===== src/rtl/pipeline_stall_pkg.sv =====
// Purpose : shared defaults and helpers for the pipeline stall unit.
//   DEFAULT_DATA_W    - default payload width
//   DEFAULT_STAGES    - default number of pipeline stages (= latency)
//   DEFAULT_BUF_DEPTH - default skid buffer entries
//   occ_width()       - bits needed to count 0..depth buffer entries
package pipeline_stall_pkg;

  localparam int DEFAULT_DATA_W    = 32;
  localparam int DEFAULT_STAGES    = 3;
  localparam int DEFAULT_BUF_DEPTH = 2;

  function automatic int occ_width(input int depth);
    return $clog2(depth + 1);
  endfunction

endpackage


===== src/rtl/pipeline_stall_unit_buffer_slots.sv =====
// Purpose : circular FIFO used as the input skid buffer of pipeline_stall_unit.
// Ports   :
//   clk          - clock, rising edge
//   reset        - synchronous active-high reset (empties the buffer)
//   flush        - empties the buffer on the next edge; wins over enq/deq
//   inputs       - data written on enq
//   enq / deq    - push / pop requests (ignored when full / empty)
//   outputs      - head entry, valid whenever buffer_empty is 0
//   buffer_empty - no entries stored
//   buffer_full  - BUF_DEPTH entries stored
module buffer_slots_param
  import pipeline_stall_pkg::*;
#(
  parameter int DATA_W    = DEFAULT_DATA_W,
  parameter int BUF_DEPTH = DEFAULT_BUF_DEPTH
) (
  input  logic              clk,
  input  logic              reset,
  input  logic              flush,
  input  logic [DATA_W-1:0] inputs,
  input  logic              enq,
  input  logic              deq,
  output logic [DATA_W-1:0] outputs,
  output logic              buffer_empty,
  output logic              buffer_full
);

  localparam int PTR_W = (BUF_DEPTH > 1) ? $clog2(BUF_DEPTH) : 1;
  localparam int CNT_W = occ_width(BUF_DEPTH);
  localparam logic [PTR_W-1:0] LAST_PTR = PTR_W'(BUF_DEPTH - 1);
  localparam logic [CNT_W-1:0] FULL_CNT = CNT_W'(BUF_DEPTH);

  logic [DATA_W-1:0] mem_q [BUF_DEPTH];
  logic [PTR_W-1:0]  rd_ptr_q, rd_ptr_d;
  logic [PTR_W-1:0]  wr_ptr_q, wr_ptr_d;
  logic [CNT_W-1:0]  count_q, count_d;
  logic              do_enq, do_deq;

  // Pointers wrap explicitly so non-power-of-two depths work.
  function automatic logic [PTR_W-1:0] bump(input logic [PTR_W-1:0] p);
    return (p == LAST_PTR) ? '0 : p + 1'b1;
  endfunction

  assign buffer_empty = (count_q == '0);
  assign buffer_full  = (count_q == FULL_CNT);
  assign outputs      = mem_q[rd_ptr_q];
  assign do_enq       = enq & ~buffer_full;
  assign do_deq       = deq & ~buffer_empty;

  always_comb begin
    // NOTE: every always_comb output gets a default first so no path infers a latch.
    rd_ptr_d = rd_ptr_q;
    wr_ptr_d = wr_ptr_q;
    count_d  = count_q;
    if (flush) begin
      rd_ptr_d = '0;
      wr_ptr_d = '0;
      count_d  = '0;
    end else begin
      if (do_enq) wr_ptr_d = bump(wr_ptr_q);
      if (do_deq) rd_ptr_d = bump(rd_ptr_q);
      count_d = count_q + CNT_W'(do_enq) - CNT_W'(do_deq);
    end
  end

  // NOTE: sequential state uses non-blocking assignments so all flops update together.
  always_ff @(posedge clk) begin
    if (reset) begin
      rd_ptr_q <= '0;
      wr_ptr_q <= '0;
      count_q  <= '0;
    end else begin
      rd_ptr_q <= rd_ptr_d;
      wr_ptr_q <= wr_ptr_d;
      count_q  <= count_d;
    end
  end

  // NOTE: storage is not reset; an entry is only read while count_q says it is live.
  always_ff @(posedge clk) begin
    if (do_enq && !flush && !reset) mem_q[wr_ptr_q] <= inputs;
  end

endmodule


===== src/rtl/pipeline_stall_unit.sv =====
// Purpose : STAGES-deep data pipeline with global stall, input skid buffer and
//           a delayed flush pulse.
// Ports   :
//   clk        - clock, rising edge
//   reset      - synchronous active-high reset, overrides in_flush
//   in_flush   - clears buffer and pipeline on the next edge, drops this cycle's beat
//   inputs     - upstream payload, qualified by in_valid
//   in_valid   - upstream payload valid (must be low while out_stall)
//   in_stall   - downstream back-pressure; stalls only when out_valid is high
//   outputs    - payload of the last stage
//   out_valid  - last stage holds a valid payload
//   out_flush  - in_flush delayed by STAGES cycles, independent of stalls
//   occupancy  - buffer entries (only with PIPELINE_STALL_UNIT_OCC_EN defined)
//   out_stall  - skid buffer full
// Config  : define PIPELINE_STALL_UNIT_OCC_EN to add the occupancy output.
module pipeline_stall_unit
  import pipeline_stall_pkg::*;
#(
  parameter int DATA_W    = DEFAULT_DATA_W,
  parameter int STAGES    = DEFAULT_STAGES,
  parameter int BUF_DEPTH = DEFAULT_BUF_DEPTH
) (
  input  logic              clk,
  input  logic              reset,
  input  logic              in_flush,
  input  logic [DATA_W-1:0] inputs,
  input  logic              in_valid,
  input  logic              in_stall,
  output logic [DATA_W-1:0] outputs,
  output logic              out_valid,
  output logic              out_flush,
`ifdef PIPELINE_STALL_UNIT_OCC_EN
  output logic [occ_width(BUF_DEPTH)-1:0] occupancy,
`endif
  output logic              out_stall
);

  logic [DATA_W-1:0] data_q [STAGES];
  logic [DATA_W-1:0] data_d [STAGES];
  logic [STAGES-1:0] valid_q, valid_d;
  logic [STAGES-1:0] flush_q, flush_d;

  logic [DATA_W-1:0] buf_head, src_data;
  logic              buf_empty, buf_full;
  logic              enq, deq, advance, src_valid;

  buffer_slots_param #(
    .DATA_W    (DATA_W),
    .BUF_DEPTH (BUF_DEPTH)
  ) u_buffer (
    .clk          (clk),
    .reset        (reset),
    .flush        (in_flush),
    .inputs       (inputs),
    .enq          (enq),
    .deq          (deq),
    .outputs      (buf_head),
    .buffer_empty (buf_empty),
    .buffer_full  (buf_full)
  );

  assign out_valid = valid_q[STAGES-1];
  assign outputs   = data_q[STAGES-1];
  assign out_flush = flush_q[STAGES-1];
  assign out_stall = buf_full;

  // The whole pipeline moves as one; only a valid, blocked last stage holds it.
  assign advance   = ~(in_stall & out_valid);

  // Buffered beats are older than the current input, so they go first.
  assign src_valid = ~buf_empty | in_valid;
  assign src_data  = buf_empty ? inputs : buf_head;

  // A beat is buffered only when it cannot bypass straight into stage 0.
  assign enq = in_valid & ~buf_full & ~in_flush & (~buf_empty | ~advance);
  assign deq = ~buf_empty & advance & ~in_flush;

  always_comb begin
    flush_d[0] = in_flush;
    for (int k = 1; k < STAGES; k++) flush_d[k] = flush_q[k-1];
  end

  always_comb begin
    valid_d = valid_q;
    data_d  = data_q;
    if (in_flush) begin
      valid_d = '0;
      for (int k = 0; k < STAGES; k++) data_d[k] = '0;
    end else if (advance) begin
      valid_d[0] = src_valid;
      if (src_valid) data_d[0] = src_data;
      for (int k = 1; k < STAGES; k++) begin
        valid_d[k] = valid_q[k-1];
        if (valid_q[k-1]) data_d[k] = data_q[k-1];
      end
    end
  end

  always_ff @(posedge clk) begin
    if (reset) begin
      valid_q <= '0;
      flush_q <= '0;
      for (int k = 0; k < STAGES; k++) data_q[k] <= '0;
    end else begin
      valid_q <= valid_d;
      flush_q <= flush_d;
      data_q  <= data_d;
    end
  end

`ifdef PIPELINE_STALL_UNIT_OCC_EN
  localparam int OCC_W = occ_width(BUF_DEPTH);
  logic [OCC_W-1:0] occ_q, occ_d;

  // Tracks the buffer's own enq/deq decisions, which are already gated.
  always_comb begin
    occ_d = occ_q;
    if (in_flush) occ_d = '0;
    else          occ_d = occ_q + OCC_W'(enq) - OCC_W'(deq);
  end

  always_ff @(posedge clk) begin
    if (reset) occ_q <= '0;
    else       occ_q <= occ_d;
  end

  assign occupancy = occ_q;
`endif

endmodule


===== config.mk =====
export PLATFORM = asap7
export DESIGN_NAME = pipeline_stall_unit
export DESIGN_NICKNAME = d
export VERILOG_FILES = /design/src/rtl/pipeline_stall_pkg.sv /design/src/rtl/pipeline_stall_unit_buffer_slots.sv /design/src/rtl/pipeline_stall_unit.sv
export SDC_FILE = /design/constraint.sdc
export NUM_CORES = 1
export LEC_CHECK = 0
export BUFFER_PORTS_ARGS = -buffer_cell BUFx2_ASAP7_75t_R
export CAP_MARGIN = 30
export CORE_MARGIN = 1.2
export CORE_UTILIZATION = 60
export CORNER = TC
export DETAILED_ROUTE_END_ITERATION = 7
export PLACE_DENSITY = 0.82
export SLEW_MARGIN = 20
export SYNTH_ARGS = -nofsm -noshare
export SYNTH_HDL_FRONTEND = slang
export SYNTH_SLANG_ARGS = --single-unit

===== constraint.sdc =====
# times in ps, capacitances in fF
create_clock -name clk -period 288 [get_ports clk]
set_input_delay 57.6 -clock clk [delete_from_list [all_inputs] [get_ports clk]]
set_output_delay 57.6 -clock clk [all_outputs]
set_load 1 [all_outputs]

## Word level (Yosys, flattened, before mapping)

Memories as Yosys holds them, arrays and structs flattened. A register that Yosys moved wholly into a read port is not among the register bits.
Index checks and enable logic that the tools add are counted.

- Register bits: 106
- Bits in writable memories: 64
- Input bits: 37
- Output and inout port bits: 35
- Logic and storage cells: 44
- Memories kept: 1

- Add/subtract/negate cells: 4
- Equal/unequal tests: 1
- Muxes and demuxes: 7
- Bitwise logic cells: 14
- Reduce and logical (&&, ||, !) cells: 9

Memories:

| name | words | width | rd ports | clocked after memory_dff | write ports | RTL line | text |
|---|---|---|---|---|---|---|---|
| u_buffer.mem_q | 2 | 32 | 1 | 1 | 1 | pipeline_stall_unit_buffer_slots.sv:33 | `logic [DATA_W-1:0] mem_q [BUF_DEPTH];` |

Operator list:

| operator | number |
|---|---|
| two-way mux 32 bit | 1 |
| bitwise AND 1 bit | 8 |
| two-way mux 1 bit | 6 |
| AND reduction 2 bit | 3 |
| inverter 1 bit | 4 |
| adder 1 bit (second input constant) | 2 |
| adder 2 x 1 -> 2 bit | 1 |
| == test 2 bit (second input constant) | 1 |
| logical AND 1 bit | 2 |
| zero test 1 bit | 2 |
| zero test 2 bit | 1 |
| bitwise OR 1 bit | 2 |
| OR reduction 2 bit | 1 |
| subtractor 2 x 1 -> 2 bit | 1 |

## Depth between registers and ports, before layout

Gate-level depths: netlist of run 1.

- Depth after elaboration: 10
- Mapped depth: 6
- Mapped depth without buffers: 4

## Modules after synthesis

From an unflattened synthesis of run 1, not the netlist that was laid out.

- Cell total of the unflattened synthesis: 922
- Area total of the unflattened synthesis: 113.855 um^2

Modules (own cells, without submodules):

| module | instances | cells an instance | area each (um^2) | seq. area each (um^2) |
|---|---|---|---|---|
| pipeline_stall_unit | 1 | 545 | 67.724 | 29.743 |
| buffer_slots_param | 1 | 377 | 46.131 | 20.120 |

## Worst setup path before layout of run 1

No wires, ideal clock.

- Path kind: register -> register
- From: register u_buffer.count_q[0]
- To: memory u_buffer.mem_q[0][0] in the netlist's numbering
- Setup time: 18.0 ps
- Data arrival time: 210.5 ps
- Data required time: 270.0 ps
- Path slack: 59.5 ps
- Stages on the path, launching flop included: 7
- Path buffers: 2
- Clock period less this slack: 228.5 ps
- Cell sequence: DFFHQNx1 -> INVx2 -> AO31x2 -> BUFx6f -> BUFx6f -> AND3x1 -> AO21x2

- Cells in the longest elaborated chain, start to end: 10
- Elaborated cells between the ends (all ways): 13
- Classes of those cells: eq/ne (1); mux (2); bitwise (7); reduce/logical (3)

RTL lines:

| element | RTL line | text |
|---|---|---|
| start: declaration | pipeline_stall_unit_buffer_slots.sv:36 | `logic [CNT_W-1:0] count_q, count_d;` |
| start signal: assignment | pipeline_stall_unit_buffer_slots.sv:75 | `count_q <= count_d;` |
| == test 2 bit | pipeline_stall_unit_buffer_slots.sv:45 | `assign buffer_full = (count_q == FULL_CNT);` |
| inverter 1 bit | pipeline_stall_unit_buffer_slots.sv:47, pipeline_stall_unit.sv:75 |  |
| bitwise AND 1 bit (3 in series) | pipeline_stall_unit.sv:75 | `assign enq = in_valid & ~buf_full & ~in_flush & (~buf_empty \| ~advance);` |
| bitwise AND 1 bit (*) | pipeline_stall_unit_buffer_slots.sv:47 | `assign do_enq = enq & ~buffer_full;` |
| logical AND 1 bit (*) (2 in series) | pipeline_stall_unit_buffer_slots.sv:81 | `if (do_enq && !flush && !reset) mem_q[wr_ptr_q] <= inputs;` |
| two-way mux 1 bit (*) | pipeline_stall_unit_buffer_slots.sv:81 |  |
| two-way mux 1 bit (implied by the code) (*) | pipeline_stall_unit_buffer_slots.sv:81 |  |
| end: declaration | pipeline_stall_unit_buffer_slots.sv:33 |  |

Mark *: on every way between the ends. The rest lies on a longest branch, timed or not.

## Worst setup path in the final report of run 1

- From: register u_buffer.count_q[0]
- To: output out_stall

- Cells in the longest elaborated chain, start to end: 1

RTL lines:

| element | RTL line | text |
|---|---|---|
| == test 2 bit | pipeline_stall_unit_buffer_slots.sv:45 |  |
| end: declaration | pipeline_stall_unit.sv:35 | `output logic out_stall` |

No other way between the ends.

==> metrics.csv, run 1 <==
stage,metric,value,unit
outcome,outcome,"finished, final reports clean",
sta,Setup-failing EPs final,0,
detailed_routing,M3 routed WL,757,µm
synth,"Async S/R FF share, synth",0,%
floorplan,width of the die,15.9,µm
worst_hold_path,Hold Path Class,in -> reg,
setup_path,data arrival time of the worst path,216,ps
sta,Max Clk Rate,3660,MHz
clock_network,clock-pin slew on the worst setup and hold paths,17,ps
setup_path,crit path buf inv count,1,
final_layout,ant diodes,0,
synth,register area share after synthesis,45.4,%
detailed_routing,M2 Wirelength,772,µm
synth,synthesized flop and latch total,171,
synth,share of the synthesized area in the top cell type,45.4,%
sta,fin crit share,94.9,%
final_layout,ratio of cells with drive above 1 in the final layout,33.7,%
clock_network,TritonCTS Buffers,17,
synth,Mapped Area,110,µm²
floorplan,IO Pins,72,
clock_network,# H-tree levels,4,
synth,Synth Net Count,924,
setup_path,CP required,230,ps
clock_network,CTS Buffer Depth,2,
clock_network,"Clk Latency, worst-skew pair",84,ps
detailed_routing,Routed WL,1.74,mm
global_routing,vias in the first global route,6259,
global_routing,Total Routing Usage GR,8.60,%
detailed_routing,drt drc,0,
floorplan,Core Region,178,µm²
synth,mean post-synth cell area,0.124,µm²
synth,Area contributors post-synth,"DFFHQNx1, OA211x2, NAND2x1",
sta,RSZ-0062 raised after global routing,no,
synth,Yosys top cell by area,DFFHQNx1,
sta,Slew Limit Fails,0,
floorplan,DIE AREA,254,µm²
setup_path,"slowest stage delay, CP",75,ps
sta,clock skew,5.42,ps
setup_path,CP top delay family,flip-flops,
run,MaxCap Viol Count,0,
detailed_routing,DR pass1 iterations,4,
setup_path,slowest CP cell,DFFHQNx1,
setup_path,kind of critical path,reg -> out,
power,Lkg Pwr,0.118,µW
power,power density cells,12100,nW/µm²
placement,pre-CTS WS,36.6,ps
power,peak supply drop,4.47,mV
floorplan,Die Span Y,15.9,µm
sta,"Worst Setup Slack, final",14.7,ps
synth,count of different cell masters after synthesis,26,
sta,normalized max-slew margin,58.8,%
detailed_routing,initial drt markers,308,
sta,final hold vios,0,
setup_path,crit-path cells,AND2x2 > BUFx2,
global_routing,largest net degree at the start of global routing,101,
detailed_routing,DR WL/cell,1.70,µm
clock_network,TritonCTS clock tree,done,
detailed_routing,drt via density,6.74,
clock_network,CTS Sinks,171,
synth,Mapped Cells,887,
placement,Port Buffers,71,
sta,Slew @ Worst Pin,132,ps
floorplan,starting density of the core,61.8,%
setup_path,CP max FO,6,
global_routing,gr ovfl total,0,
synth,"Top FF cell, synth",DFFHQNx1,
placement,Final Wtd Congestion,0.544,
placement,DP HPWL,1.13,mm
detailed_routing,M4 WL post-DR,154,µm
detailed_routing,DRT antenna net count,0,
clock_network,Root Buffer,BUFx4,
sta,setup TNS,0,ps
detailed_routing,DR vias,6876,
setup_path,CP startpoint kind,flop,
sta,fin crit period,273,ps
final_layout,Nets,946,
final_layout,Area Overhead vs Synth,7.88,%
global_routing,first-pass GRT wire length,2.89,mm
floorplan,row count,49,
synth,YS warnings,1,
setup_path,crit end category,output pin,
[where the power goes]
| part | internal (µW) | switching [µW] | leakage [µW] | total [µW] |
|---|---|---|---|---|
| Clock | 362 | 263 | 0.00796 | 625 |
| Combinational | 38.8 | 42.2 | 0.0726 | 81.0 |
| Sequential | 724 | 9.76 | 0.0378 | 734 |
| Total | 1130 | 315 | 0.118 | 1440 |
[worst reg2reg max path: cells and delay by family (launching register included)]
kind / cells / stage delay (ps)
AO/OA/AOI/OAI: 3 / 122
flip-flops: 1 / 77
AND/OR/NAND/NOR: 1 / 52
[layout by cell type (no fill, tap or decap), drive strengths merged]
master,instances
INV,172
DFFHQN,171
NAND2,132
OA211,130
BUF,126
AO21,99
AND3,70
NOR2,6
OA21,5
AND2,3
AOI21,2
OR2,1
AO32,1
AO31,1
AO221,1
OR4,1
AOI211,1
[cells in the mapped netlist (2+ instances only)]
library cell / number
DFFHQNx1: 171
BUFx2: 73
NAND2x1: 131
AOI21x1: 2
OA211x2: 130
AND2x2: 3
OA21x2: 5
INVx1: 165
BUFx3: 7
AND3x1: 68
AO21x1: 69
AO21x2: 30
BUFx6f: 12
BUFx4f: 4
NOR2x1: 6
[logic make-up after synthesis]
group           count (synthesis)  synth area share [%]
compound gates                240                  23.4
simple gates                  213                  17.1
buf+inv                       263                  14.1
flops                         171                  45.4
[metrics by stage]
step / total power, µW / instance area, µm² / utilization, % / instances / hold WS [ps]
6_report: 1440 / 119 / 66.6 / 1020 / 5.03
5_1_grt: 1470 / 119 / 66.6 / 1020 / 1.57
4_1_cts: 1440 / 118 / 66.5 / 1018 / 2.41
3_5_place_dp: 837 / 113 / 63.3 / 984 / 49.4
3_3_place_gp: 837 / 113 / 63.3 / 984 / 49.0
2_1_floorplan: 819 / 110 / - / 887 / 47.7
[metal layers]
metal | vias up | global-route usage (%)
M5 | 2 | 2.65
M4 | 50 | 2.67
M3 | 309 | 15.1
M2 | 3614 | 21.9
M6 | 0 | 0
M7 | - | 0
M1 | 2901 | -
[path summary, 6_finish.rpt]
check	startpoint	to	slack, ps	cells past startpoint
worst max-delay path	u_buffer.count_q[0]	out_stall	15	2
worst min-delay path	reset	flush_q[1]	5	3
worst max register to register	u_buffer.count_q[0]	data_q[66]	31	4
worst min register to register	flush_q[1]	flush_q[2]	46	1
[final cells by class]
class | count | area (µm²)
timing repair buffer | 99 | 8.35
fill | 919 | 59.3
multi-input combinational | 453 | 44.6
clock inverter | 5 | 0.496
tap | 98 | 2.86
clock buffer | 27 | 5.03
inverter | 167 | 7.36
sequential | 171 | 49.9
[flip-flops by register name, summed over array words and instances (netlist names), named ones only]
signal and cells:
u_buffer.count_q 2, outputs 32, u_buffer.rd_ptr_q 1, flush_q 3
valid_q 3, data_q 64, u_buffer.mem_q 64, u_buffer.wr_ptr_q 1
[what timing repair did]
action / 4_1_cts / 5_1_grt
hold endpoints to repair: 3 / 0
setup buffers: 0 / 2
hold buffers: 2 / 0
endpoints found under the setup margin: 0 / 1
resized for setup: 0 / 1
Note: power is estimated with default switching activity, not from simulation.
==> run 2, diff against run 1 <==
- GPL_TIMING_DRIVEN: not set -> 0
==> run 2 against run 1 <==
Sequential power barely moved. Clock skew is 2.6 ps higher. Global-route usage is 0.65 points higher. Cell count is 7.2% higher. Maximum frequency down 0.55%. Sequential share of layout area down 2.0 points. Combinational power is 8.1% higher. Critical path type unchanged. Largest power group unchanged. Clock power grew 7.4%.
==> metrics.csv, run 2 (same netlist as run 1, synthesis figures left out) <==
stage,metric,value,unit
floorplan,width of the die,15.9,µm
detailed_routing,M3 routed WL,885,µm
detailed_routing,DR vias,7228,
setup_path,data arrival time of the worst path,217,ps
final_layout,"commonest non-fill, non-tap cell in the layout",DFFHQNx1,
clock_network,"Clk Latency, worst-skew pair",87,ps
floorplan,Core Region,178,µm²
sta,Max Clk Rate,3640,MHz
global_routing,first-pass GRT wire length,3.03,mm
outcome,outcome,"finished, final reports clean",
detailed_routing,DR WL/cell,1.73,µm
floorplan,IO Pins,72,
power,power density cells,12000,nW/µm²
sta,fin crit share,95.4,%
clock_network,CTS Buffer Depth,2,
worst_hold_path,Hold Path Class,in -> reg,
sta,Setup-failing EPs final,0,
setup_path,CP startpoint kind,flop,
clock_network,clock-pin slew on the worst setup and hold paths,16,ps
setup_path,kind of critical path,reg -> out,
global_routing,M2 usage,21.5,%
sta,Slew @ Worst Pin,65.1,ps
placement,Final Wtd Congestion,0.537,
global_routing,GRT busiest layer,M2,
clock_network,# H-tree levels,4,
detailed_routing,drt drc,0,
sta,"Worst Setup Slack, final",13.2,ps
clock_network,TritonCTS clock tree,done,
final_layout,ratio of cells with drive above 1 in the final layout,38.3,%
floorplan,starting density of the core,61.8,%
clock_network,Root Buffer,BUFx4,
setup_path,CP max FO,6,
sta,normalized max-slew margin,79.6,%
detailed_routing,DRT antenna net count,0,
floorplan,DIE AREA,254,µm²
detailed_routing,initial drt markers,180,
sta,fin crit period,275,ps
final_layout,Area Overhead vs Synth,13.3,%
power,peak supply drop,5.01,mV
run,MaxCap Viol Count,0,
global_routing,vias in the first global route,6566,
sta,clock skew,8.02,ps
detailed_routing,M4 WL post-DR,196,µm
floorplan,row count,49,
global_routing,gr ovfl total,0,
sta,RSZ-0062 raised after global routing,no,
sta,setup TNS,0,ps
clock_network,TritonCTS Buffers,17,
final_layout,Nets,1019,
detailed_routing,DR pass1 iterations,4,
power,Lkg Pwr,0.128,µW
setup_path,crit end category,output pin,
floorplan,Die Span Y,15.9,µm
placement,DP HPWL,1.39,mm
global_routing,Total Routing Usage GR,9.24,%
clock_network,CTS Sinks,171,
final_layout,most frequent cells in the layout,"DFFHQNx1, INVx1, BUFx2",
sta,Slew Limit Fails,0,
sta,final hold vios,0,
setup_path,CP required,230,ps
placement,Port Buffers,71,
global_routing,M3 Use GR,18.0,%
detailed_routing,drt via density,6.61,
final_layout,ant diodes,0,
global_routing,largest net degree at the start of global routing,17,
global_routing,M4 Track Usage GR,2.67,%
detailed_routing,Routed WL,1.89,mm
placement,pre-CTS WS,31.9,ps
detailed_routing,M2 Wirelength,751,µm
## run 2: cell count changes in the layout (fill, tap and decap cells not counted), moves of 2 or more
cell,change
BUFx2,+72
BUFx3,-6
BUFx6f,+3
AO21x1,+2
AO21x2,-2
BUFx4f,+2
## run 2: layout make-up
class                      count  area (µm²)
timing repair buffer          76        5.57
clock inverter                 7       0.919
sequential                   171        49.9
tap                           98        2.86
fill                         977        53.3
multi-input combinational    453        44.5
clock buffer                  25        5.29
inverter                     167        7.36
buffer                        96        8.15
## run 2: timing repair
| action | CTS | global route |
|---|---|---|
| setup endpoints to repair | 0 | 1 |
| setup buffers | 0 | 2 |
| endpoints found under the hold margin | 3 | 2 |
| hold buffers | 1 | 2 |
| resized for setup | 0 | 2 |
## run 2: worst paths after layout
check,start,end,slack (ps),depth (start not counted)
worst max-delay path,u_buffer.count_q[0],out_stall,13,2
worst min-delay path,in_flush,flush_q[0],2,3
worst max register to register,u_buffer.count_q[0],u_buffer.mem_q[1][27],36,6
worst min register to register,flush_q[0],flush_q[1],45,1
## run 2: where the power goes
part / total, µW / switching, µW / internal (µW)
clock network: 671 / 275 / 397
registers: 733 / 9.81 / 723
logic: 87.6 / 44.7 / 42.7
total: 1490 / 329 / 1160
## run 2: layer usage
metal	up-vias	share of wire [%]
M7	-	0
M6	0	0
M5	0	2.9
M4	55	10
M3	414	47
M2	3712	40
M1	3047	-
## run 2: metrics by stage
stage / cell area (µm²) / utilization, % / instances / hold slack [ps] / total power [µW]
after global routing: 125 / 70.0 / 1093 / 0.171 / 1520
after global placement: 118 / 66.3 / 1056 / 49.0 / 843
after floorplan: 110 / - / 887 / 47.7 / 819
after CTS: 124 / 69.8 / 1089 / 2.68 / 1500
after detailed placement: 118 / 66.3 / 1056 / 49.0 / 844
final: 125 / 70.0 / 1093 / 2.29 / 1490
## run 2: critical path, cell delays in order (launching register included)
cell      delay (ps)
DFFHQNx2          76
AND2x2            33
BUFx2             21
==> run 3, diff against run 2 <==
- BUFFER_PORTS_ARGS: -buffer_cell BUFx2_ASAP7_75t_R -> not set
- CORE_UTILIZATION: 60 -> 63
- DONT_BUFFER_PORTS: not set -> 1
- PLACE_DENSITY: 0.82 -> 0.81
==> run 3 against run 2 <==
Worst hold slack improved by 4.4 ps. Die area decreased by 4.1%. Core utilization increased by 1.0 points. Clock power decreased by 13%. Cell count decreased by 3.7%. First-iteration DRC count increased by 47%. Non-clock buffer count decreased by 38. Critical path type unchanged.
==> metrics.csv, run 3 (same netlist as run 1, synthesis figures left out) <==
stage,metric,value,unit
power,Pwr Total,1400,µW
sta,Slew Limit Fails,0,
placement,DP HPWL,1.46,mm
sta,"Worst Setup Slack, final",21.7,ps
global_routing,first-pass GRT wire length,3.32,mm
clock_network,clock-pin slew on the worst setup and hold paths,17,ps
final_layout,Area Overhead vs Synth,9.91,%
detailed_routing,DR pass1 iterations,4,
global_routing,Total Routing Usage GR,10.3,%
clock_network,Root Buffer,BUFx4,
setup_path,CP required,230,ps
final_layout,"commonest non-fill, non-tap cell in the layout",DFFHQNx1,
clock_network,TritonCTS clock tree,done,
setup_path,data arrival time of the worst path,209,ps
floorplan,DIE AREA,244,µm²
setup_path,CP max FO,6,
power,power density cells,11600,nW/µm²
floorplan,Core Region,170,µm²
clock_network,CTS Sinks,171,
setup_path,kind of critical path,reg -> out,
detailed_routing,DR WL/cell,1.93,µm
sta,fin crit share,92.5,%
floorplan,width of the die,15.6,µm
global_routing,gr ovfl total,0,
placement,Final Wtd Congestion,0.544,
setup_path,CP top delay family,flip-flops,
sta,Max Clk Rate,3750,MHz
sta,fin crit period,266,ps
floorplan,row count,48,
final_layout,most frequent cells in the layout,"DFFHQNx1, INVx1, NAND2x1",
placement,pre-CTS WS,42.1,ps
power,peak supply drop,4.23,mV
sta,setup TNS,0,ps
detailed_routing,Routed WL,2.03,mm
clock_network,# H-tree levels,4,
setup_path,crit path buf inv count,1,
detailed_routing,DR vias,7266,
sta,Setup-failing EPs final,0,
sta,normalized max-slew margin,79.5,%
sta,RSZ-0062 raised after global routing,no,
final_layout,ant diodes,0,
sta,Slew @ Worst Pin,65.7,ps
outcome,outcome,"finished, final reports clean",
global_routing,vias in the first global route,6939,
setup_path,slowest CP cell,DFFHQNx1,
sta,clock skew,5.38,ps
global_routing,largest net degree at the start of global routing,17,
sta,final hold vios,0,
setup_path,crit end category,output pin,
setup_path,"slowest stage delay, CP",77,ps
detailed_routing,drt via density,6.90,
run,MaxCap Viol Count,0,
setup_path,crit-path cells,INVx1 > AND2x2,
final_layout,ratio of cells with drive above 1 in the final layout,35.6,%
floorplan,starting density of the core,64.6,%
final_layout,Nets,981,
power,Lkg Pwr,0.121,µW
floorplan,IO Pins,72,
final_layout,# fillers,865,
clock_network,CTS Buffer Depth,2,
clock_network,"Clk Latency, worst-skew pair",84,ps
setup_path,CP startpoint kind,flop,
detailed_routing,initial drt markers,264,
worst_hold_path,Hold Path Class,in -> reg,
clock_network,TritonCTS Buffers,17,
floorplan,Die Span Y,15.6,µm
detailed_routing,DRT antenna net count,0,
detailed_routing,drt drc,0,
placement,Port Buffers,0,
==> run 3: report_power, final <==
| group | internal (µW) | total, µW | switching [µW] |
|---|---|---|---|
| logic | 41.6 | 83.7 | 41.9 |
| clock network | 326 | 586 | 260 |
| registers | 724 | 734 | 9.89 |
==> run 3: worst paths after layout <==
path	startpoint	endpoint	slack, ps	depth (start not counted)
max	u_buffer.count_q[1]	out_stall	22	2
min	inputs[5]	u_buffer.mem_q[1][5]	7	3
max reg2reg	u_buffer.count_q[0]	u_buffer.mem_q[1][30]	37	6
min reg2reg	flush_q[0]	flush_q[1]	47	1
==> run 3: area by class of cell <==
| type | count | area [µm²] | area share, % |
|---|---|---|---|
| buffer | 96 | 8.15 | 6.75 |
| sequential | 171 | 49.9 | 41.3 |
| clock buffer | 24 | 4.46 | 3.69 |
| tap | 96 | 2.80 | 2.32 |
| multi-input combinational | 453 | 44.5 | 36.9 |
| clock inverter | 8 | 0.860 | 0.712 |
| timing repair buffer | 38 | 2.77 | 2.29 |
| inverter | 167 | 7.36 | 6.10 |
==> run 3: through the flow <==
step	instance area, µm²	hold WS (ps)	instances	util (%)
2_1_floorplan	110	47.7	887	-
3_3_place_gp	113	50.4	983	66.3
3_5_place_dp	113	49.7	983	66.3
4_1_cts	121	4.40	1053	71.0
5_1_grt	121	2.59	1053	71.0
6_report	121	6.65	1053	71.0
==> run 3: tightest hold or removal path, cell delays in order <==
cell,delay [ps]
BUFx2,16
AND3x1,14
AO21x1,17
==> run 3: routing by layer <==
| metal | global-route usage (%) | vias to the layer above | wire [µm] |
|---|---|---|---|
| M3 | 20.4 | 425 | 976 |
| M5 | 2.94 | 0 | 57 |
| M4 | 3.16 | 52 | 221 |
| M6 | 0 | 0 | 0 |
| M2 | 23.9 | 3818 | 778 |
| M1 | - | 2971 | - |
| M7 | 0 | - | 0 |
==> run 3: what timing repair did <==
item	4_1_cts	5_1_grt
hold buffers	38	0
resized for setup	0	0
setup buffers	0	0
endpoints found under the hold margin	70	0
